The PDK used here is ASAP7 with modified .lib files: the timing, capacitance and power values were changed, while the .lef, .gds and wire RC files are unchanged. All results below are for the modified .lib, and differ from what the original PDK gives.

===== src/rtl/shifter_pkg.sv =====
// Shared op encodings for the pipelined barrel shifter.
// Optional flag outputs are enabled with SHIFTER_FLAGS_EN.
package shifter_pkg;

  typedef logic [1:0] shift_op_t;

  localparam shift_op_t OP_SLL = 2'b00;
  localparam shift_op_t OP_SRL = 2'b01;
  localparam shift_op_t OP_SRA = 2'b10;
  localparam shift_op_t OP_ROL = 2'b11;

endpackage


===== src/rtl/shift_level.sv =====
// One barrel-shifter mux level shifting by a fixed DIST when enabled.
// The carry port exists only when SHIFTER_FLAGS_EN is defined.
module shift_level
  import shifter_pkg::*;
#(
  parameter int WIDTH = 32,
  parameter int DIST  = 1
) (
  input  logic [WIDTH-1:0] data_in,
  input  shift_op_t        op,
  input  logic             en,
  output logic [WIDTH-1:0] data_out
`ifdef SHIFTER_FLAGS_EN
  ,
  output logic             carry
`endif
);

  logic [WIDTH-1:0] shifted;

  always_comb begin
    shifted = data_in;
    unique case (op)
      OP_SLL: shifted = data_in << DIST;
      OP_SRL: shifted = data_in >> DIST;
      OP_SRA: shifted = $signed(data_in) >>> DIST;
      OP_ROL: shifted = {data_in[WIDTH-DIST-1:0],
                         data_in[WIDTH-1:WIDTH-DIST]};
    endcase
  end

  assign data_out = en ? shifted : data_in;

`ifdef SHIFTER_FLAGS_EN
  // Rotate reports the bit that wrapped into bit 0.
  assign carry = (op == OP_SRL || op == OP_SRA) ?
                 data_in[DIST-1] : data_in[WIDTH-DIST];
`endif

endmodule


===== src/rtl/pipelined_shifter.sv =====
// Pipelined barrel shifter (SLL/SRL/SRA/ROL) with valid/ready and tag.
// Define SHIFTER_FLAGS_EN to add the out_zero/out_carry flag outputs.
module pipelined_shifter
  import shifter_pkg::*;
#(
  parameter  int WIDTH            = 32,
  parameter  int LEVELS_PER_STAGE = 1,
  parameter  int TAG_W            = 4,
  localparam int SHAMT_W = $clog2(WIDTH),
  localparam int NSTAGES =
    (SHAMT_W + LEVELS_PER_STAGE - 1) / LEVELS_PER_STAGE
) (
  input  logic               clk,
  input  logic               rst,
  input  logic               in_valid,
  output logic               in_ready,
  input  shift_op_t          in_op,
  input  logic [WIDTH-1:0]   in_target,
  input  logic [SHAMT_W-1:0] in_shamt,
  input  logic [TAG_W-1:0]   in_tag,
  output logic               out_valid,
  input  logic               out_ready,
  output logic [WIDTH-1:0]   out_result,
  output logic [TAG_W-1:0]   out_tag
`ifdef SHIFTER_FLAGS_EN
  ,
  output logic               out_zero,
  output logic               out_carry
`endif
);

  logic [NSTAGES-1:0] v_q;
  logic [NSTAGES-1:0] src_v;
  logic [NSTAGES-1:0] ld;
  logic [WIDTH-1:0]   d_q     [NSTAGES];
  logic [WIDTH-1:0]   d_nx    [NSTAGES];
  shift_op_t          op_q    [NSTAGES];
  shift_op_t          src_op  [NSTAGES];
  logic [SHAMT_W-1:0] sh_q    [NSTAGES];
  logic [SHAMT_W-1:0] src_sh  [NSTAGES];
  logic [TAG_W-1:0]   tag_q   [NSTAGES];
  logic [TAG_W-1:0]   src_tag [NSTAGES];
`ifdef SHIFTER_FLAGS_EN
  logic [NSTAGES-1:0] c_q;
  logic [NSTAGES-1:0] c_nx;
  logic               z_q;
`endif

  // A stage may load if out_ready or any stage at or after it is empty.
  always_comb begin
    ld = '0;
    for (int k = 0; k < NSTAGES; k++) begin
      ld[k] = out_ready;
      for (int m = k; m < NSTAGES; m++)
        if (!v_q[m]) ld[k] = 1'b1;
    end
  end

  for (genvar s = 0; s < NSTAGES; s++) begin : g_st
    logic [WIDTH-1:0] d [LEVELS_PER_STAGE+1];
`ifdef SHIFTER_FLAGS_EN
    logic c [LEVELS_PER_STAGE+1];
`endif
    if (s == 0) begin : g_in
      assign src_v[s]   = in_valid;
      assign src_op[s]  = in_op;
      assign src_sh[s]  = in_shamt;
      assign src_tag[s] = in_tag;
      assign d[0]       = in_target;
`ifdef SHIFTER_FLAGS_EN
      assign c[0]       = 1'b0;
`endif
    end else begin : g_up
      assign src_v[s]   = v_q[s-1];
      assign src_op[s]  = op_q[s-1];
      assign src_sh[s]  = sh_q[s-1];
      assign src_tag[s] = tag_q[s-1];
      assign d[0]       = d_q[s-1];
`ifdef SHIFTER_FLAGS_EN
      assign c[0]       = c_q[s-1];
`endif
    end
    for (genvar l = 0; l < LEVELS_PER_STAGE; l++) begin : g_lv
      localparam int J = s * LEVELS_PER_STAGE + l;
      if (J < SHAMT_W) begin : g_mux
`ifdef SHIFTER_FLAGS_EN
        logic lc;
`endif
        shift_level #(
          .WIDTH(WIDTH),
          .DIST (1 << J)
        ) u_lvl (
          .data_in (d[l]),
          .op      (src_op[s]),
          .en      (src_sh[s][J]),
          .data_out(d[l+1])
`ifdef SHIFTER_FLAGS_EN
          ,
          .carry   (lc)
`endif
        );
`ifdef SHIFTER_FLAGS_EN
        assign c[l+1] = src_sh[s][J] ? lc : c[l];
`endif
      end else begin : g_pass
        assign d[l+1] = d[l];
`ifdef SHIFTER_FLAGS_EN
        assign c[l+1] = c[l];
`endif
      end
    end
    assign d_nx[s] = d[LEVELS_PER_STAGE];
`ifdef SHIFTER_FLAGS_EN
    assign c_nx[s] = c[LEVELS_PER_STAGE];
`endif
  end

  always_ff @(posedge clk) begin
    if (rst) begin
      v_q <= '0;
      for (int k = 0; k < NSTAGES; k++) begin
        d_q[k]   <= '0;
        op_q[k]  <= OP_SLL;
        sh_q[k]  <= '0;
        tag_q[k] <= '0;
      end
`ifdef SHIFTER_FLAGS_EN
      c_q <= '0;
      z_q <= 1'b1;
`endif
    end else begin
      for (int k = 0; k < NSTAGES; k++) begin
        if (ld[k]) v_q[k] <= src_v[k];
        if (ld[k] && src_v[k]) begin
          d_q[k]   <= d_nx[k];
          op_q[k]  <= src_op[k];
          sh_q[k]  <= src_sh[k];
          tag_q[k] <= src_tag[k];
`ifdef SHIFTER_FLAGS_EN
          c_q[k]   <= c_nx[k];
`endif
        end
      end
`ifdef SHIFTER_FLAGS_EN
      if (ld[NSTAGES-1] && src_v[NSTAGES-1])
        z_q <= (d_nx[NSTAGES-1] == '0);
`endif
    end
  end

  assign in_ready   = ld[0];
  assign out_valid  = v_q[NSTAGES-1];
  assign out_result = d_q[NSTAGES-1];
  assign out_tag    = tag_q[NSTAGES-1];
`ifdef SHIFTER_FLAGS_EN
  assign out_zero   = z_q;
  assign out_carry  = c_q[NSTAGES-1];
`endif

endmodule


===== config.mk =====
export PLATFORM = asap7
export DESIGN_NAME = pipelined_shifter
export DESIGN_NICKNAME = d
export VERILOG_FILES = /design/src/rtl/shifter_pkg.sv /design/src/rtl/shift_level.sv /design/src/rtl/pipelined_shifter.sv
export SDC_FILE = /design/constraint.sdc
export NUM_CORES = 1
export LEC_CHECK = 0
export BUFFER_PORTS_ARGS = -buffer_cell BUFx2_ASAP7_75t_R
export CAP_MARGIN = 25
export CORE_MARGIN = 1
export CORE_UTILIZATION = 36
export CORNER = WC
export DETAILED_ROUTE_END_ITERATION = 10
export SYNTH_ARGS = -nofsm -noshare
export SYNTH_HDL_FRONTEND = slang
export SYNTH_HIERARCHICAL = 1
export SYNTH_MINIMUM_KEEP_SIZE = 0
export SYNTH_SLANG_ARGS = --single-unit
export WC_NLDM_LIB_FILES = /design/modified/asap7sc7p5t_AO_RVT_SS_nldm_211120.lib /design/modified/asap7sc7p5t_INVBUF_RVT_SS_nldm_220122.lib /design/modified/asap7sc7p5t_OA_RVT_SS_nldm_211120.lib /design/modified/asap7sc7p5t_SIMPLE_RVT_SS_nldm_211120.lib /design/modified/asap7sc7p5t_SEQ_RVT_SS_nldm_220123.lib

===== constraint.sdc =====
# times in ps, capacitances in fF
create_clock -name clk -period 420 [get_ports clk]
set_clock_uncertainty 10 [all_clocks]
set_input_delay 42 -clock clk [delete_from_list [all_inputs] [get_ports clk]]
set_output_delay 42 -clock clk [all_outputs]
set_load 2 [all_outputs]

===== asap7_excerpts/config.mk =====
# Excerpt of asap7/config.mk
# The design's config.mk overrides what is set with ?=.
export DONT_USE_CELLS          = *x1p*_ASAP7* *xp*_ASAP7*
export DONT_USE_CELLS          += SDF* ICG*
export IO_PLACER_H             ?= M4
export IO_PLACER_V             ?= M5
export MIN_ROUTING_LAYER       ?= M2
export MIN_CLK_ROUTING_LAYER   ?= M4
export MAX_ROUTING_LAYER       ?= M7

===== asap7_excerpts/tech.lef =====
# Excerpt of asap7/lef/asap7_tech_1x_201209.lef
LAYER M2
  TYPE ROUTING ;
  DIRECTION HORIZONTAL ;
  WIDTH 0.018 ;
  PITCH 0.045 0.036 ;
END M2
LAYER M3
  TYPE ROUTING ;
  DIRECTION VERTICAL ;
  PITCH 0.036 ;
  WIDTH 0.018 ;
END M3
LAYER M4
  TYPE ROUTING ;
  DIRECTION HORIZONTAL ;
  PITCH 0.048 ;
  WIDTH 0.024 ;
END M4
LAYER M5
  TYPE ROUTING ;
  DIRECTION VERTICAL ;
  PITCH 0.048 ;
  WIDTH 0.024 ;
END M5
LAYER M6
  TYPE ROUTING ;
  DIRECTION HORIZONTAL ;
  PITCH 0.064 ;
  WIDTH 0.032 ;
END M6
LAYER M7
  TYPE ROUTING ;
  DIRECTION VERTICAL ;
  PITCH 0.064 ;
  WIDTH 0.032 ;
  TYPE ROUTING ;
  DIRECTION VERTICAL ;
END M7
# Excerpt of asap7/lef/asap7sc7p5t_28_R_1x_220121a.lef
SITE asap7sc7p5t
  CLASS CORE ;
  SIZE 0.054 BY 0.270 ;
END asap7sc7p5t

===== asap7_excerpts/setRC.tcl =====
# Excerpt of asap7/setRC.tcl
# Resistance in kohm and capacitance in fF, per um of wire. Final timing uses extracted values instead.
set_layer_rc -layer M2 -resistance 4.62311E-02 -capacitance 1.84542E-01
set_layer_rc -layer M3 -resistance 3.63251E-02 -capacitance 1.53955E-01
set_layer_rc -layer M4 -resistance 2.03083E-02 -capacitance 1.89434E-01
set_layer_rc -layer M5 -resistance 1.93005E-02 -capacitance 1.71593E-01
set_layer_rc -layer M6 -resistance 1.18619E-02 -capacitance 1.76146E-01
set_layer_rc -layer M7 -resistance 1.25311E-02 -capacitance 1.47030E-01
set_wire_rc -signal -resistance 3.23151E-02 -capacitance 1.73323E-01
set_wire_rc -clock -resistance 5.13971E-02 -capacitance 1.44549E-01

===== asap7_excerpts/modified/cells.lib =====
/* modified .lib (not the original values) */
/* An excerpt, not the whole library; the values are the modified ones that the flow read. Cells:
   for some kinds of gate, the type with the most instances after synthesis of run 1. It also covers
   part of the worst setup path after synthesis of run 1. Delay tables are given for some arcs of
   that path, cut to the rows and columns near its slews and loads. The other tables are samples,
   cut to their first index points. All files have the units and conditions of the first. Everything
   else is left out. */
/* /design/modified/asap7sc7p5t_AO_RVT_SS_nldm_211120.lib (modified) */
library (asap7sc7p5t_AO_RVT_SS_nldm_211120) {
  delay_model : table_lookup;
  capacitive_load_unit (1,ff);
  leakage_power_unit : "1pW";
  time_unit : "1ps";
  voltage_unit : "1V";
  input_threshold_pct_fall : 50;
  input_threshold_pct_rise : 50;
  nom_voltage : 0.63;
  output_threshold_pct_fall : 50;
  output_threshold_pct_rise : 50;
  slew_lower_threshold_pct_fall : 10;
  slew_lower_threshold_pct_rise : 10;
  slew_upper_threshold_pct_fall : 90;
  slew_upper_threshold_pct_rise : 90;
  lu_table_template (delay_template_7x7_x1) {
    variable_1 : input_net_transition;
    variable_2 : total_output_net_capacitance;
  }
  power_lut_template (power_template_7x7_x1) {
    variable_1 : input_transition_time;
    variable_2 : total_output_net_capacitance;
  }
  cell (AO221x1_ASAP7_75t_R) {
    area : 0.1458;
    leakage_power () {
      value : 714.219;
    }
    pin (Y) {
      direction : output;
      function : "(A1 * A2) + (B1 * B2) + (C)";
      timing () {
        related_pin : "A1";
        timing_sense : positive_unate;
        timing_type : combinational;
        cell_rise (delay_template_7x7_x1) {
          index_1 ("5, 10");
          index_2 ("0.72, 1.44");
          values ( \
            "36.0206, 41.67", \
            "37.4292, 43.0911" \
          );
        }
      }
      internal_power () {
        related_pin : "C";
        when : "(!A1 * !A2 * !B1 * !B2)";
        rise_power (power_template_7x7_x1) {
          index_1 ("5, 10, 20");
          index_2 ("0.72, 1.44, 2.88");
          values ( \
            "0.0635116, 0.065703, 0.0676671", \
            "0.062503, 0.0647489, 0.0667868", \
            "0.060171, 0.0620573, 0.064043" \
          );
        }
      }
    }
    pin (A1) {
      direction : input;
      capacitance : 0.472127;
      rise_capacitance : 0.469065;
      fall_capacitance : 0.472127;
    }
    pin (A2) {
      direction : input;
      capacitance : 0.437041;
      rise_capacitance : 0.43606;
      fall_capacitance : 0.437041;
    }
    pin (B1) {
      direction : input;
      capacitance : 0.522348;
      rise_capacitance : 0.522229;
      fall_capacitance : 0.522348;
    }
    pin (B2) {
      direction : input;
      capacitance : 0.487146;
      rise_capacitance : 0.487146;
      fall_capacitance : 0.482728;
    }
    pin (C) {
      direction : input;
      capacitance : 0.483727;
      rise_capacitance : 0.479201;
      fall_capacitance : 0.483727;
    }
  }
}
/* /design/modified/asap7sc7p5t_INVBUF_RVT_SS_nldm_220122.lib (modified) */
library (asap7sc7p5t_INVBUF_RVT_SS_nldm_211120) {
  lu_table_template (delay_template_7x7_x1) {
    variable_1 : input_net_transition;
    variable_2 : total_output_net_capacitance;
  }
  cell (BUFx12f_ASAP7_75t_R) {
    area : 0.26244;
    pin (Y) {
      direction : output;
      function : "A";
      timing () {
        related_pin : "A";
        timing_sense : positive_unate;
        timing_type : combinational;
        cell_rise (delay_template_7x7_x1) {
          index_1 ("20, 40, 80, 160");
          index_2 ("5.76, 11.52, 23.04");
          values ( \
            "30.4272, 34.9272, 42.9316", \
            "37.8925, 42.4342, 50.3882", \
            "48.4299, 53.1069, 61.2932", \
            "63.1964, 68.2661, 76.7009" \
          );
        }
      }
    }
    pin (A) {
      direction : input;
      capacitance : 2.43688;
      rise_capacitance : 2.43688;
      fall_capacitance : 2.4358;
    }
  }
  cell (BUFx2_ASAP7_75t_R) {
    area : 0.0729;
    leakage_power () {
      value : 1131.54;
    }
    pin (Y) {
      direction : output;
      function : "A";
    }
    pin (A) {
      direction : input;
      capacitance : 0.56728;
      rise_capacitance : 0.56728;
      fall_capacitance : 0.56714;
    }
  }
  cell (INVx1_ASAP7_75t_R) {
    area : 0.04374;
    leakage_power () {
      value : 381.865;
    }
    pin (Y) {
      direction : output;
      function : "!A";
      timing () {
        related_pin : "A";
        timing_sense : negative_unate;
        timing_type : combinational;
        cell_rise (delay_template_7x7_x1) {
          index_1 ("5, 10");
          index_2 ("0.72, 1.44, 2.88");
          values ( \
            "7.55138, 11.1137, 18.1478", \
            "8.89618, 12.4831, 19.5252" \
          );
        }
      }
    }
    pin (A) {
      direction : input;
      capacitance : 0.486163;
      rise_capacitance : 0.486163;
      fall_capacitance : 0.485614;
    }
  }
}
/* /design/modified/asap7sc7p5t_OA_RVT_SS_nldm_211120.lib (modified) */
library (asap7sc7p5t_OA_RVT_SS_nldm_211120) {
  lu_table_template (delay_template_7x7_x1) {
    variable_1 : input_net_transition;
    variable_2 : total_output_net_capacitance;
  }
  cell (OA211x2_ASAP7_75t_R) {
    area : 0.11664;
    pin (Y) {
      direction : output;
      function : "(A1 * B * C) + (A2 * B * C)";
      timing () {
        related_pin : "A2";
        timing_sense : positive_unate;
        timing_type : combinational;
        cell_rise (delay_template_7x7_x1) {
          index_1 ("10, 20, 40");
          index_2 ("1.44, 2.88");
          values ( \
            "32.07, 37.4472", \
            "34.479, 39.853", \
            "39.6932, 45.0528" \
          );
        }
      }
    }
    pin (A1) {
      direction : input;
      capacitance : 0.479669;
      rise_capacitance : 0.477057;
      fall_capacitance : 0.479669;
    }
    pin (A2) {
      direction : input;
      capacitance : 0.510287;
      rise_capacitance : 0.510287;
      fall_capacitance : 0.50981;
    }
    pin (B) {
      direction : input;
      capacitance : 0.386839;
      rise_capacitance : 0.386839;
      fall_capacitance : 0.381531;
    }
    pin (C) {
      direction : input;
      capacitance : 0.397665;
      rise_capacitance : 0.397665;
      fall_capacitance : 0.390365;
    }
  }
  cell (OAI22x1_ASAP7_75t_R) {
    area : 0.1458;
    leakage_power () {
      value : 1806.85;
    }
    pin (Y) {
      direction : output;
      function : "(!A1 * !A2) + (!B1 * !B2)";
    }
    pin (A1) {
      direction : input;
      capacitance : 1.04556;
      rise_capacitance : 1.03721;
      fall_capacitance : 1.04556;
    }
    pin (A2) {
      direction : input;
      capacitance : 1.19228;
      rise_capacitance : 1.19228;
      fall_capacitance : 1.19015;
    }
    pin (B1) {
      direction : input;
      capacitance : 0.954184;
      rise_capacitance : 0.954184;
      fall_capacitance : 0.951526;
    }
    pin (B2) {
      direction : input;
      capacitance : 1.10078;
      rise_capacitance : 1.10078;
      fall_capacitance : 1.08908;
    }
  }
}
/* /design/modified/asap7sc7p5t_SIMPLE_RVT_SS_nldm_211120.lib (modified) */
library (asap7sc7p5t_SIMPLE_RVT_SS_nldm_211120) {
  lu_table_template (delay_template_7x7_x1) {
    variable_1 : input_net_transition;
    variable_2 : total_output_net_capacitance;
  }
  power_lut_template (power_template_7x7_x1) {
    variable_1 : input_transition_time;
    variable_2 : total_output_net_capacitance;
  }
  cell (AND2x2_ASAP7_75t_R) {
    area : 0.08748;
    leakage_power () {
      value : 2032.61;
    }
    pin (Y) {
      direction : output;
      function : "(A * B)";
      timing () {
        related_pin : "A";
        timing_sense : positive_unate;
        timing_type : combinational;
        cell_rise (delay_template_7x7_x1) {
          index_1 ("5, 10");
          index_2 ("1.44, 2.88, 5.76");
          values ( \
            "37.3977, 44.8964, 58.1038", \
            "39.2823, 46.7772, 59.9939" \
          );
        }
      }
      internal_power () {
        related_pin : "B";
        rise_power (power_template_7x7_x1) {
          index_1 ("5, 10");
          index_2 ("1.44, 2.88");
          values ( \
            "0.152733, 0.159388", \
            "0.150865, 0.157079" \
          );
        }
      }
    }
    pin (A) {
      direction : input;
      capacitance : 0.469871;
      rise_capacitance : 0.469871;
      fall_capacitance : 0.459012;
    }
    pin (B) {
      direction : input;
      capacitance : 0.514907;
      rise_capacitance : 0.514382;
      fall_capacitance : 0.514907;
    }
  }
  cell (NAND2x1_ASAP7_75t_R) {
    area : 0.08748;
    leakage_power () {
      value : 713.93;
    }
    pin (Y) {
      direction : output;
      function : "(!A) + (!B)";
    }
    pin (A) {
      direction : input;
      capacitance : 1.02664;
      rise_capacitance : 1.02664;
      fall_capacitance : 0.990586;
    }
    pin (B) {
      direction : input;
      capacitance : 1.02613;
      rise_capacitance : 1.02603;
      fall_capacitance : 1.02613;
    }
  }
  cell (NAND2x2_ASAP7_75t_R) {
    area : 0.1458;
    pin (Y) {
      direction : output;
      function : "(!A) + (!B)";
      timing () {
        related_pin : "B";
        timing_sense : negative_unate;
        timing_type : combinational;
        cell_rise (delay_template_7x7_x1) {
          index_1 ("20, 40");
          index_2 ("2.88, 5.76");
          values ( \
            "28.7949, 41.0825", \
            "37.8592, 50.5405" \
          );
        }
      }
    }
    pin (A) {
      direction : input;
      capacitance : 1.98825;
      rise_capacitance : 1.98825;
      fall_capacitance : 1.92067;
    }
    pin (B) {
      direction : input;
      capacitance : 2.12115;
      rise_capacitance : 2.12115;
      fall_capacitance : 2.11859;
    }
  }
  cell (NOR2x1_ASAP7_75t_R) {
    area : 0.08748;
    leakage_power () {
      value : 973.822;
    }
    pin (Y) {
      direction : output;
      function : "(!A * !B)";
      timing () {
        related_pin : "A";
        timing_sense : negative_unate;
        timing_type : combinational;
        cell_rise (delay_template_7x7_x1) {
          index_1 ("5, 10, 20");
          index_2 ("0.72, 1.44");
          values ( \
            "17.9887, 23.9873", \
            "20.0941, 26.1372", \
            "23.7388, 29.8271" \
          );
        }
      }
    }
    pin (A) {
      direction : input;
      capacitance : 0.836782;
      rise_capacitance : 0.812652;
      fall_capacitance : 0.836782;
    }
    pin (B) {
      direction : input;
      capacitance : 0.850532;
      rise_capacitance : 0.850532;
      fall_capacitance : 0.848999;
    }
  }
  cell (OR2x2_ASAP7_75t_R) {
    area : 0.08748;
    leakage_power () {
      value : 1462.39;
    }
    pin (Y) {
      direction : output;
      function : "(A) + (B)";
    }
    pin (A) {
      direction : input;
      capacitance : 0.421;
      rise_capacitance : 0.413532;
      fall_capacitance : 0.421;
    }
    pin (B) {
      direction : input;
      capacitance : 0.433271;
      rise_capacitance : 0.433271;
      fall_capacitance : 0.432375;
    }
  }
  cell (OR5x1_ASAP7_75t_R) {
    area : 0.11664;
    pin (Y) {
      direction : output;
      function : "(A) + (B) + (C) + (D) + (E)";
      timing () {
        related_pin : "D";
        timing_sense : positive_unate;
        timing_type : combinational;
        cell_fall (delay_template_7x7_x1) {
          index_1 ("40, 80");
          index_2 ("2.88, 5.76, 11.52");
          values ( \
            "96.9995, 115.612, 147.449", \
            "102.811, 121.409, 153.304" \
          );
        }
      }
    }
    pin (A) {
      direction : input;
      capacitance : 0.429922;
      rise_capacitance : 0.429922;
      fall_capacitance : 0.428069;
    }
    pin (B) {
      direction : input;
      capacitance : 0.386918;
      rise_capacitance : 0.381368;
      fall_capacitance : 0.386918;
    }
    pin (C) {
      direction : input;
      capacitance : 0.385543;
      rise_capacitance : 0.378318;
      fall_capacitance : 0.385543;
    }
    pin (D) {
      direction : input;
      capacitance : 0.386682;
      rise_capacitance : 0.378172;
      fall_capacitance : 0.386682;
    }
    pin (E) {
      direction : input;
      capacitance : 0.419786;
      rise_capacitance : 0.410396;
      fall_capacitance : 0.419786;
    }
  }
  cell (XOR2x2_ASAP7_75t_R) {
    area : 0.16038;
    leakage_power () {
      value : 2896.55;
    }
    pin (Y) {
      direction : output;
      function : "(A * !B) + (!A * B)";
      timing () {
        related_pin : "A";
        timing_sense : positive_unate;
        timing_type : combinational;
        when : "!B";
        cell_rise (delay_template_7x7_x1) {
          index_1 ("5, 10");
          index_2 ("1.44, 2.88");
          values ( \
            "29.8049, 35.3138", \
            "31.1191, 36.6163" \
          );
        }
      }
    }
    pin (A) {
      direction : input;
      capacitance : 0.745584;
      rise_capacitance : 0.689486;
      fall_capacitance : 0.745584;
    }
    pin (B) {
      direction : input;
      capacitance : 0.793017;
      rise_capacitance : 0.793017;
      fall_capacitance : 0.785974;
    }
  }
}
/* /design/modified/asap7sc7p5t_SEQ_RVT_SS_nldm_220123.lib (modified) */
library (asap7sc7p5t_SEQ_RVT_SS_nldm_220123) {
  lu_table_template (delay_template_7x7) {
    variable_1 : input_net_transition;
    variable_2 : total_output_net_capacitance;
  }
  power_lut_template (passive_power_template_7x1) {
    variable_1 : input_transition_time;
  }
  cell (DFFHQNx1_ASAP7_75t_R) {
    area : 0.2916;
    leakage_power () {
      value : 2518.59;
    }
    pin (QN) {
      direction : output;
      function : "IQN";
      timing () {
        related_pin : "CLK";
        timing_sense : non_unate;
        timing_type : rising_edge;
        cell_fall (delay_template_7x7) {
          index_1 ("5, 10, 20");
          index_2 ("1.44, 2.88, 5.76");
          values ( \
            "74.1614, 86.7162, 104.994", \
            "75.8977, 88.4651, 106.748", \
            "79.3717, 91.93, 110.22" \
          );
        }
      }
    }
    pin (CLK) {
      direction : input;
      capacitance : 0.366243;
      rise_capacitance : 0.366185;
      fall_capacitance : 0.366243;
      internal_power () {
        when : "(!D * !QN)";
        fall_power (passive_power_template_7x1) {
          index_1 ("5, 10");
          values ( \
            "0.383607, 0.381819" \
          );
        }
      }
    }
    pin (D) {
      direction : input;
      capacitance : 0.430275;
      rise_capacitance : 0.430275;
      fall_capacitance : 0.425299;
    }
    ff (IQN,IQNN) {
      clocked_on : "CLK";
      next_state : "!D";
    }
  }
}

The following results are with the modified .lib, not the original.
# Use of the excerpt's cells after synthesis of run 1
# synth_cell_usage
cell_type,n,area_um2
DFFHQNx1,203,59.195
INVx1,198,8.661
AND2x2,181,15.834
AO221x1,109,15.892
BUFx2,104,7.582
OAI22x1,81,11.810
NAND2x1,74,6.474
OA211x2,42,4.899
OR2x2,13,1.137
BUFx12f,11,2.887
NOR2x1,7,0.612
XOR2x2,4,0.642
NAND2x2,1,0.146
OR5x1,1,0.117
other types (22),385,42.909
total,1414,178.795

# Slew, load and delay along the worst setup path after synthesis of run 1
# OpenSTA, ideal clock, no wires.
# synth_launch
path_type,register to register
launch_clock_arrival_ps,0.0
# synth_path_arcs
cell_type,pins,edges,input_slew_ps,load_fF,arc_delay_ps
DFFHQNx1,CLK->QN,rise->fall,0.0,3.85,91.1
OR5x1,D->Y,fall->fall,61.4,2.97,100.7
BUFx6f,A->Y,fall->fall,51.4,7.18,50.0
NAND2x2,B->Y,fall->rise,23.6,3.00,31.0
BUFx12f,A->Y,rise->rise,46.3,13.98,45.8
BUFx12f,A->Y,rise->rise,28.7,5.10,33.1
OA211x2,A2->Y,rise->rise,15.7,0.43,29.7
# synth_capture
arrival_time_ps,381.3
required_ps,382.9
setup_slack_ps,1.6

The following results are with the modified .lib, not the original.
==> flow_summary.json, run 1 <==
{
  "p_per_area_nw_per_um2": 4670,
  "first_pass_iters": 4,
  "dieArea_um2": 590,
  "rsz0062_at_grt": "true",
  "finalCritPeriodShare_pct": 115,
  "vias_per_cell": 7.39,
  "die_h_um": 24.3,
  "p_total_mw": 0.936,
  "grt_overflow": 0,
  "synthCells": 1414,
  "leakagePower_nw": 1870,
  "max_cap_viol_count": 0,
  "slew_headroom_pct": 29.5,
  "status": "finished, violations left",
  "critPathArrivalTime_ps": 604,
  "final_common_cell": "BUFx2",
  "final_layout_size_suffix_gt1_share_pct": 45.2,
  "synth_fa_ha_area_share_pct": 0,
  "max_freq_mhz": 2070,
  "finalCriticalPeriod_ps": 483,
  "m4_usage_pct": 1.36,
  "vias": 12800,
  "grt_pass1_wl_um": 5690,
  "synth_comb_area_leader": "compound AO/OA/AOI/OAI gates",
  "syn_nets": 1461,
  "setup_viol_count_final": 155,
  "wl_um": 3640,
  "cts_max_level": 1,
  "critPathCaptureType": "register",
  "use_m3_pct": 15.0,
  "setup_slack_ps": -62.8,
  "worst_slew_pin_slew_ps": 226,
  "gp_congestion": 0.553,
  "final-max-slew-violation-count": 0,
  "die_w_um": 24.3,
  "path_class": "reg -> reg",
  "cp-start-kind": "register",
  "synth_xor_area_share_pct": 0.726,
  "violations": "negative setup slack",
  "synth_cell_types": 36,
  "synth-seq-cells": 203,
  "syn-cell-area_um2": 179,
  "clock_path_buffers": 3,
  "final-hold-violation-count": 0,
  "vdd_drop_max_mv": 2.28,
  "cp_max_fo": 8,
  "final_antenna_net_count": 0,
  "cp_data_required_time_ps": 541,
  "grtUsageTotal_pct": 7.13,
  "final_cell_mix": "BUFx2, DFFHQNx1, INVx1",
  "drtIter0Drc": 448,
  "syn_area_per_cell_um2": 0.126,
  "hp-class": "in -> reg",
  "pin_count": 85,
  "start_util_pct": 36.3,
  "numCtsBuffers": 13,
  "yosysWarnings": 39,
  "routedWlPerCell_um": 2.10,
  "synth-compound-area-share_pct": 34.6,
  "rows": 82,
  "nets": 1609,
  "synth-simple-area-share_pct": 18.0,
  "clock_latency_ps": 139,
  "seq_area_frac_synth_pct": 33.1,
  "grt_max_degree": 43,
  "n_antenna_cell": 0,
  "cts_num_sinks": 203,
  "path_clk_slew_ps": 25,
  "busiest_layer": "M2",
  "cts_root_buf": "BUFx8",
  "drcViolationCount": 0,
  "m2_usage_pct": 16.9,
  "cts_tree": "built",
  "final_core_util_pct": 40.7,
  "grt_pass1_vias": 11500,
  "area_delta_synth_final_pct": 12.1,
  "core_area_um2": 493,
  "portBuffers": 84,
  "dp_hpwl_um": 2630
}
cells by family after synthesis:
kind of cell,after synthesis
AOI/OAI and AO/OA,481
and+or+nand+nor,364
buffers and inverters,358
DFF,203
xor gates and xnor gates,8
area by class of cell:
cell class	instances	area, um^2
Timing Repair Buffer	289	26.8
Multi-Input combinational cell	853	95.5
Tap cell	164	4.78
Clock inverter	5	0.758
Fill cell	2314	292
Clock buffer	17	4.43
Sequential cell	203	59.2
Inverter	202	8.91
critical path, cell delays in order, from the launching register on:
cell and delay [ps]:
DFFHQNx1 78, OR5x1 97, BUFx2 48, BUFx3 34, BUFx6f 33, NAND2x2 48, BUFx6f 57, NAND2x1 21
OA211x2 45
final timing paths:
path              cells after the start        start  slack [ps]     endpoint
setup / recovery                      8       v_q[1]         -63  tag_q[0][7]
hold / removal                        4     in_op[1]           7   op_q[0][1]
setup reg to reg                      8       v_q[1]         -63  tag_q[0][7]
hold reg to reg                       1  d_q[0][127]          60  d_q[0][127]
registers in the layout, indices dropped and copies added, names as in the netlist:
register and count:
sh_q 10, tag_q 20, v_q 5, d_q 160
op_q 8
power by group:
group | internal [mW] | switching [mW]
registers | 0.402 | 0.00509
clock network | 0.189 | 0.149
logic | 0.0902 | 0.0988
what timing repair did:
action                     CTS  global route
resized for setup            9            37
hold buffers               111             1
hold endpoints to repair    52             1
gates cloned                 2            13
setup endpoints to repair   10           166
setup buffers                4             8
pin swaps                    1             6
routing by layer:
layer,vias up,routed length (um)
M1,5234,-
M2,7045,1550
M3,469,1820
M4,56,196
M5,0,76
M6,0,0
M7,-,0
cells in the mapped netlist (all sizes together):
cell type    n  area (um^2)
DFFHQN     203         59.2
INV        202         8.89
AND2       182         16.0
BUF        156         15.3
AO221      129         19.1
AO21       102         9.07
AND3        82         7.17
OAI22       81         11.8
AO22        76         11.0
NAND2       75         6.62
OA211       42         4.90
OA21        29         2.96
OR2         13         1.14
OA22        12         1.75
NOR2         9        0.904
AOI21        5        0.583
XNOR2        4        0.656
XOR2         4        0.642
AO222        3        0.525
AO32         1        0.117
AOI22        1        0.146
OR3          1       0.0875
OR4          1        0.102
OR5          1        0.117
per-stage QoR:
stage | hold slack (ps) | setup WS, ps | instance area [um^2] | cells | setup TNS (ps)
floorplan | 41.9 | 1.60 | 179 | 1414 | 0
global placement | 60.3 | 6.91 | 182 | 1572 | 0
detailed placement | 60.2 | 4.62 | 182 | 1572 | 0
CTS | 1.25 | -57.5 | 196 | 1711 | -1015
global route | 3.04 | -71.9 | 200 | 1733 | -6918
finish | 7.09 | -62.8 | 200 | 1733 | -5167
Note: power is estimated with default switching activity, not from simulation.
==> run 2: changes to the inputs <==
SKIP_LAST_GASP = 1   (was not set)
The following results are with the modified .lib, not the original.
==> run 2 against run 1 <==
Effect of this change:
- the run still ends with negative setup slack unresolved
- register-to-register slack better by 12 ps
- largest power group unchanged
- first-iteration DRC count is 2.2% lower
- die area stayed put
- hold slack barely moved
- global-route usage unchanged
- sequential cell count stayed put
- setup slack improved by 9.1 ps
==> flow_summary.json, run 2 (synthesis results as in run 1) <==
{
  "worst_slew_pin_slew_ps": 226,
  "max_freq_mhz": 2110,
  "pin_count": 85,
  "cp_slowest_cell": "OR5x1",
  "dieArea_um2": 590,
  "slew_headroom_pct": 29.2,
  "cts_max_level": 1,
  "cpPeakStageDelay_ps": 96,
  "clock_latency_ps": 139,
  "final_common_cell": "BUFx2",
  "cp_num_buf_inv": 3,
  "regMostFlops": "d_q",
  "clock_path_buffers": 3,
  "r2r_slack_ps": -51,
  "grt_overflow": 0,
  "p_per_area_nw_per_um2": 4660,
  "cts_root_buf": "BUFx8",
  "cts_num_sinks": 203,
  "setup_viol_count_final": 155,
  "finalCritPeriodShare_pct": 113,
  "leakagePower_nw": 1870,
  "cp-start-kind": "register",
  "final_layout_size_suffix_gt1_share_pct": 45.4,
  "reg2reg_depth": 8,
  "largest_reg_flops": 160,
  "final-hold-violation-count": 0,
  "hp-class": "in -> reg",
  "max_cap_viol_count": 0,
  "numCtsBuffers": 13,
  "hold_path_startpoint": "in_op[1]",
  "critPathCaptureType": "output port",
  "nets": 1612,
  "path_clk_slew_ps": 25,
  "final-max-slew-violation-count": 0,
  "final_cell_mix": "BUFx2, DFFHQNx1, INVx1",
  "drtIter0Drc": 438,
  "cts_tree": "built",
  "final_antenna_net_count": 0,
  "path_cells": "OR5x1 -> NOR2x2 -> BUFx3 -> INVx2 -> BUFx6f",
  "holdPathStages": 4,
  "endpoint": "in_ready",
  "grtUsageTotal_pct": 7.13,
  "first_pass_iters": 4,
  "n_antenna_cell": 0,
  "die_w_um": 24.3,
  "vias_per_cell": 7.37,
  "crit_family": "simple AND/OR/NAND/NOR gates",
  "drcViolationCount": 0,
  "worstSetupPathDepth": 5,
  "cp_max_fo": 2,
  "portBuffers": 84,
  "grt_pass1_wl_um": 5690,
  "grt_max_degree": 43,
  "cp_data_required_time_ps": 368,
  "rows": 82,
  "r2r-end": "d_q[0][46]",
  "critPathLaunch": "v_q[1]",
  "die_h_um": 24.3,
  "largestRegisters": "d_q x160, tag_q x20, sh_q x10",
  "routedWlPerCell_um": 2.09,
  "wl_um": 3630,
  "holdWs_ps": 7.08,
  "setup_slack_ps": -53.7,
  "gp_congestion": 0.553,
  "finalCriticalPeriod_ps": 474,
  "status": "finished, violations left",
  "critPathArrivalTime_ps": 422,
  "path_class": "reg -> out",
  "placed_area_um2": 182,
  "grt_pass1_vias": 11500,
  "area_delta_synth_final_pct": 12.3,
  "start_util_pct": 36.3,
  "r2r_start": "v_q[1]",
  "vias": 12800,
  "violations": "negative setup slack",
  "vdd_drop_max_mv": 2.29,
  "core_area_um2": 493,
  "rsz0062_at_grt": "true",
  "dp_hpwl_um": 2630,
  "final_area_um2": 201
}
==> run 2: layout make-up <==
class / instances / area [um^2]
Multi-Input combinational cell: 853 / 95.5
Inverter: 202 / 8.91
Sequential cell: 203 / 59.2
Clock buffer: 17 / 4.43
Clock inverter: 5 / 0.758
Tap cell: 164 / 4.78
Timing Repair Buffer: 292 / 27.1
Fill cell: 2317 / 292
==> run 2: worst register-to-register path, delay by kind of cell, from the launching register on <==
kind | cells | stage delay [ps]
buffers and inverters | 5 | 199
and+or+nand+nor | 2 | 131
DFF | 1 | 78
AOI/OAI and AO/OA | 1 | 33
==> run 2: how the worst min path moves through the flow <==
stage                   endpoint
floorplan             op_q[0][0]
global placement    tag_q[0][19]
detailed placement   d_q[0][127]
CTS                   d_q[0][30]
global route          op_q[0][1]
finish                op_q[0][1]
==> run 2: what timing repair did <==
item                       in CTS  in global routing
pin swaps                       1                  6
hold endpoints to repair       52                  1
hold buffers                  111                  1
setup endpoints to repair      10                166
gates cloned                    2                 13
resized for setup               6                 41
setup buffers                   4                 11
==> run 2: power breakdown <==
group	internal [mW]	switching, mW
logic	0.0905	0.0988
registers	0.402	0.00515
clock network	0.189	0.149
==> run 2: layer usage <==
layer	GRT usage (%)	wire, um	vias to the layer above
M1	-	-	5240
M2	16.9	1550	7052
M3	15.0	1820	442
M4	1.36	192	52
M5	1.18	76	0
M6	0	0	0
M7	0	0	-
==> run 2: through the flow <==
step           utilization, %  setup WS (ps)  total power, mW  TNS [ps]  std cells
6_report                 40.8          -53.7            0.936     -5119       1736
5_1_grt                  40.8          -70.4            0.965     -6840       1736
4_1_cts                  39.7          -57.5            0.923     -1283       1711
3_5_place_dp             36.9           4.62            0.576         0       1572
3_3_place_gp             36.9           6.91            0.575         0       1572
2_1_floorplan               -           1.60            0.563         0       1414
==> run 3: changes to the inputs <==
CELL_PAD_IN_SITES_DETAIL_PLACEMENT = 1   (was not set)
CELL_PAD_IN_SITES_GLOBAL_PLACEMENT = 1   (was not set)
PLACE_DENSITY = 0.67   (was not set)
SLEW_MARGIN = 20   (was not set)
The following results are with the modified .lib, not the original.
==> run 3 against run 2 <==
Effect of this change:
- the flow still finishes with violations (negative setup slack)
- critical path type unchanged
- routed wire length increased by 10%
- sequential power about the same
- count of clock-buffer cells in the layout down 1
- sequential share of layout area grew 0.48 points
- global-route usage grew 0.65 points
- fmax is 0.71% higher
- largest cell class unchanged
- via count rose by 1.0%
- die area unchanged
==> flow_summary.json, run 3 (synthesis results as in run 1) <==
{
  "status": "finished, violations left",
  "violations": "negative setup slack",
  "n_antenna_cell": 0,
  "fill_cells": 2945,
  "final-seq-area_um2": 59.2,
  "final_layout_size_suffix_gt1_share_pct": 44.2,
  "critPathArrivalTime_ps": 418,
  "finalCriticalPeriod_ps": 470,
  "hold_path_end": "d_q[0][8]",
  "holdPathStages": 4,
  "core_area_um2": 493,
  "drcViolationCount": 0,
  "clock_path_buffers": 3,
  "cts_root_buf": "BUFx8",
  "switching_share_pct": 27.6,
  "clock_latency_ps": 133,
  "worst_slew_pin_slew_ps": 219,
  "numCtsBuffers": 13,
  "dieArea_um2": 590,
  "cts_tree": "built",
  "final-max-slew-violation-count": 0,
  "rsz0062_at_grt": "true",
  "hold_path_startpoint": "in_target[8]",
  "hp-class": "in -> reg",
  "gp_congestion": 0.554,
  "reg2reg_depth": 8,
  "grt_pass1_vias": 12000,
  "final_common_cell": "BUFx2",
  "rows": 82,
  "cts_max_level": 1,
  "leakagePower_nw": 1840,
  "cp_data_required_time_ps": 368,
  "p_per_area_nw_per_um2": 4600,
  "setup_slack_ps": -50.4,
  "max_cap_viol_count": 0,
  "holdWs_ps": 6.88,
  "critPathCaptureType": "output port",
  "nets": 1582,
  "die_h_um": 24.3,
  "portBuffers": 84,
  "final_cells": 1705,
  "grt_overflow": 0,
  "clkPwrFrac_pct": 35.1,
  "placed_cells": 1565,
  "cts_num_sinks": 203,
  "setup_viol_count_final": 129,
  "p_int_mw": 0.655,
  "largestRegisters": "d_q x160, tag_q x20, sh_q x10",
  "dp_hpwl_um": 2820,
  "vias_per_cell": 7.57,
  "first_pass_iters": 4,
  "final-hold-violation-count": 0,
  "wl_um": 4010,
  "vias": 12900,
  "area_delta_synth_final_pct": 10.5,
  "final_antenna_net_count": 0,
  "power.switching_mw": 0.251,
  "regMostFlops": "d_q",
  "multi_input_area_um2": 95.8,
  "grt_pass1_wl_um": 6170,
  "vdd_drop_max_mv": 2.30,
  "max_freq_mhz": 2130,
  "slew_headroom_pct": 31.5,
  "placed_area_um2": 181,
  "drtIter0Drc": 397,
  "path_class": "reg -> out",
  "cp_max_fo": 4,
  "die_w_um": 24.3,
  "r2r_slack_ps": -47,
  "routedWlPerCell_um": 2.35,
  "finalCritPeriodShare_pct": 112,
  "largest_reg_flops": 160,
  "start_util_pct": 36.3,
  "final_area_um2": 198,
  "path_clk_slew_ps": 24,
  "final_cell_mix": "BUFx2, DFFHQNx1, INVx1",
  "seqPwrFrac_pct": 44.9,
  "pin_count": 85,
  "grt_max_degree": 43,
  "cp-start-kind": "register",
  "grtUsageTotal_pct": 7.78,
  "combPwrFrac_pct": 20.1,
  "r2r_start": "v_q[3]",
  "r2r-end": "d_q[0][127]"
}
## run 3: cell count changes in the layout (fill, tap and decap cells not counted), sizes merged
cell / delta
BUF: -33
OA211: +1
CKINVDC: +1
INV: -1
OA21: +1
## run 3: repair_timing
item                                   CTS  global route
setup endpoints to repair               49           177
endpoints found under the hold margin   54             0
hold buffers                            94             0
gates cloned                             0            13
setup buffers                            3            10
gates resized for setup                  5            55
pin swaps                                1             4
## run 3: final cells by class
cell class / count / area share, %
flip-flops and latches: 203 / 30.0
well taps: 164 / 2.42
clock inverters: 5 / 0.480
clock buffers: 16 / 2.05
multi-input cells: 855 / 48.5
inverters: 202 / 4.51
repair buffers: 260 / 12.1
## run 3: routing by layer
layer  up-vias  GRT usage (%)  routed length, um
M2        7204           18.3               1670
M1        5183              -                  -
M7           -              0                  0
M3         475           16.9               2080
M4          52           1.38                211
M6           0              0                  0
M5           0          0.900                 52
## run 3: power by group through the flow
stage	Combinational [mW]	Sequential, mW	Clock (mW)
floorplan	0.143	0.420	0
global placement	0.154	0.420	0
detailed placement	0.155	0.420	0
CTS	0.168	0.407	0.324
global route	0.192	0.408	0.336
finish	0.182	0.407	0.318
## run 3: worst max-delay path by stage
stage | startpoint | end | slack [ps] | depth (start not counted)
finish | v_q[3] | in_ready | -50 | 5
global route | v_q[3] | in_ready | -66 | 5
detailed placement | v_q[2] | d_q[0][17] | -12 | 4
global placement | v_q[2] | d_q[0][15] | -12 | 4
floorplan | v_q[1] | d_q[0][55] | 2 | 6
CTS | v_q[3] | in_ready | -60 | 5
## run 3: per-stage QoR
step	util (%)	power, mW	TNS, ps	setup WS [ps]
after detailed placement	36.7	0.576	-323	-11.6
after CTS	39.2	0.900	-648	-59.6
after global placement	36.7	0.574	-349	-11.7
after floorplan	-	0.563	0	1.60
after global routing	40.1	0.935	-5427	-66.1
final	40.1	0.908	-3439	-50.4
## run 3: critical path, cell delays in order, from the launching register on
cell and delay (ps):
DFFHQNx1 89, OR5x1 87, NOR2x2 29, BUFx3 40, INVx2 10, BUFx6f 28
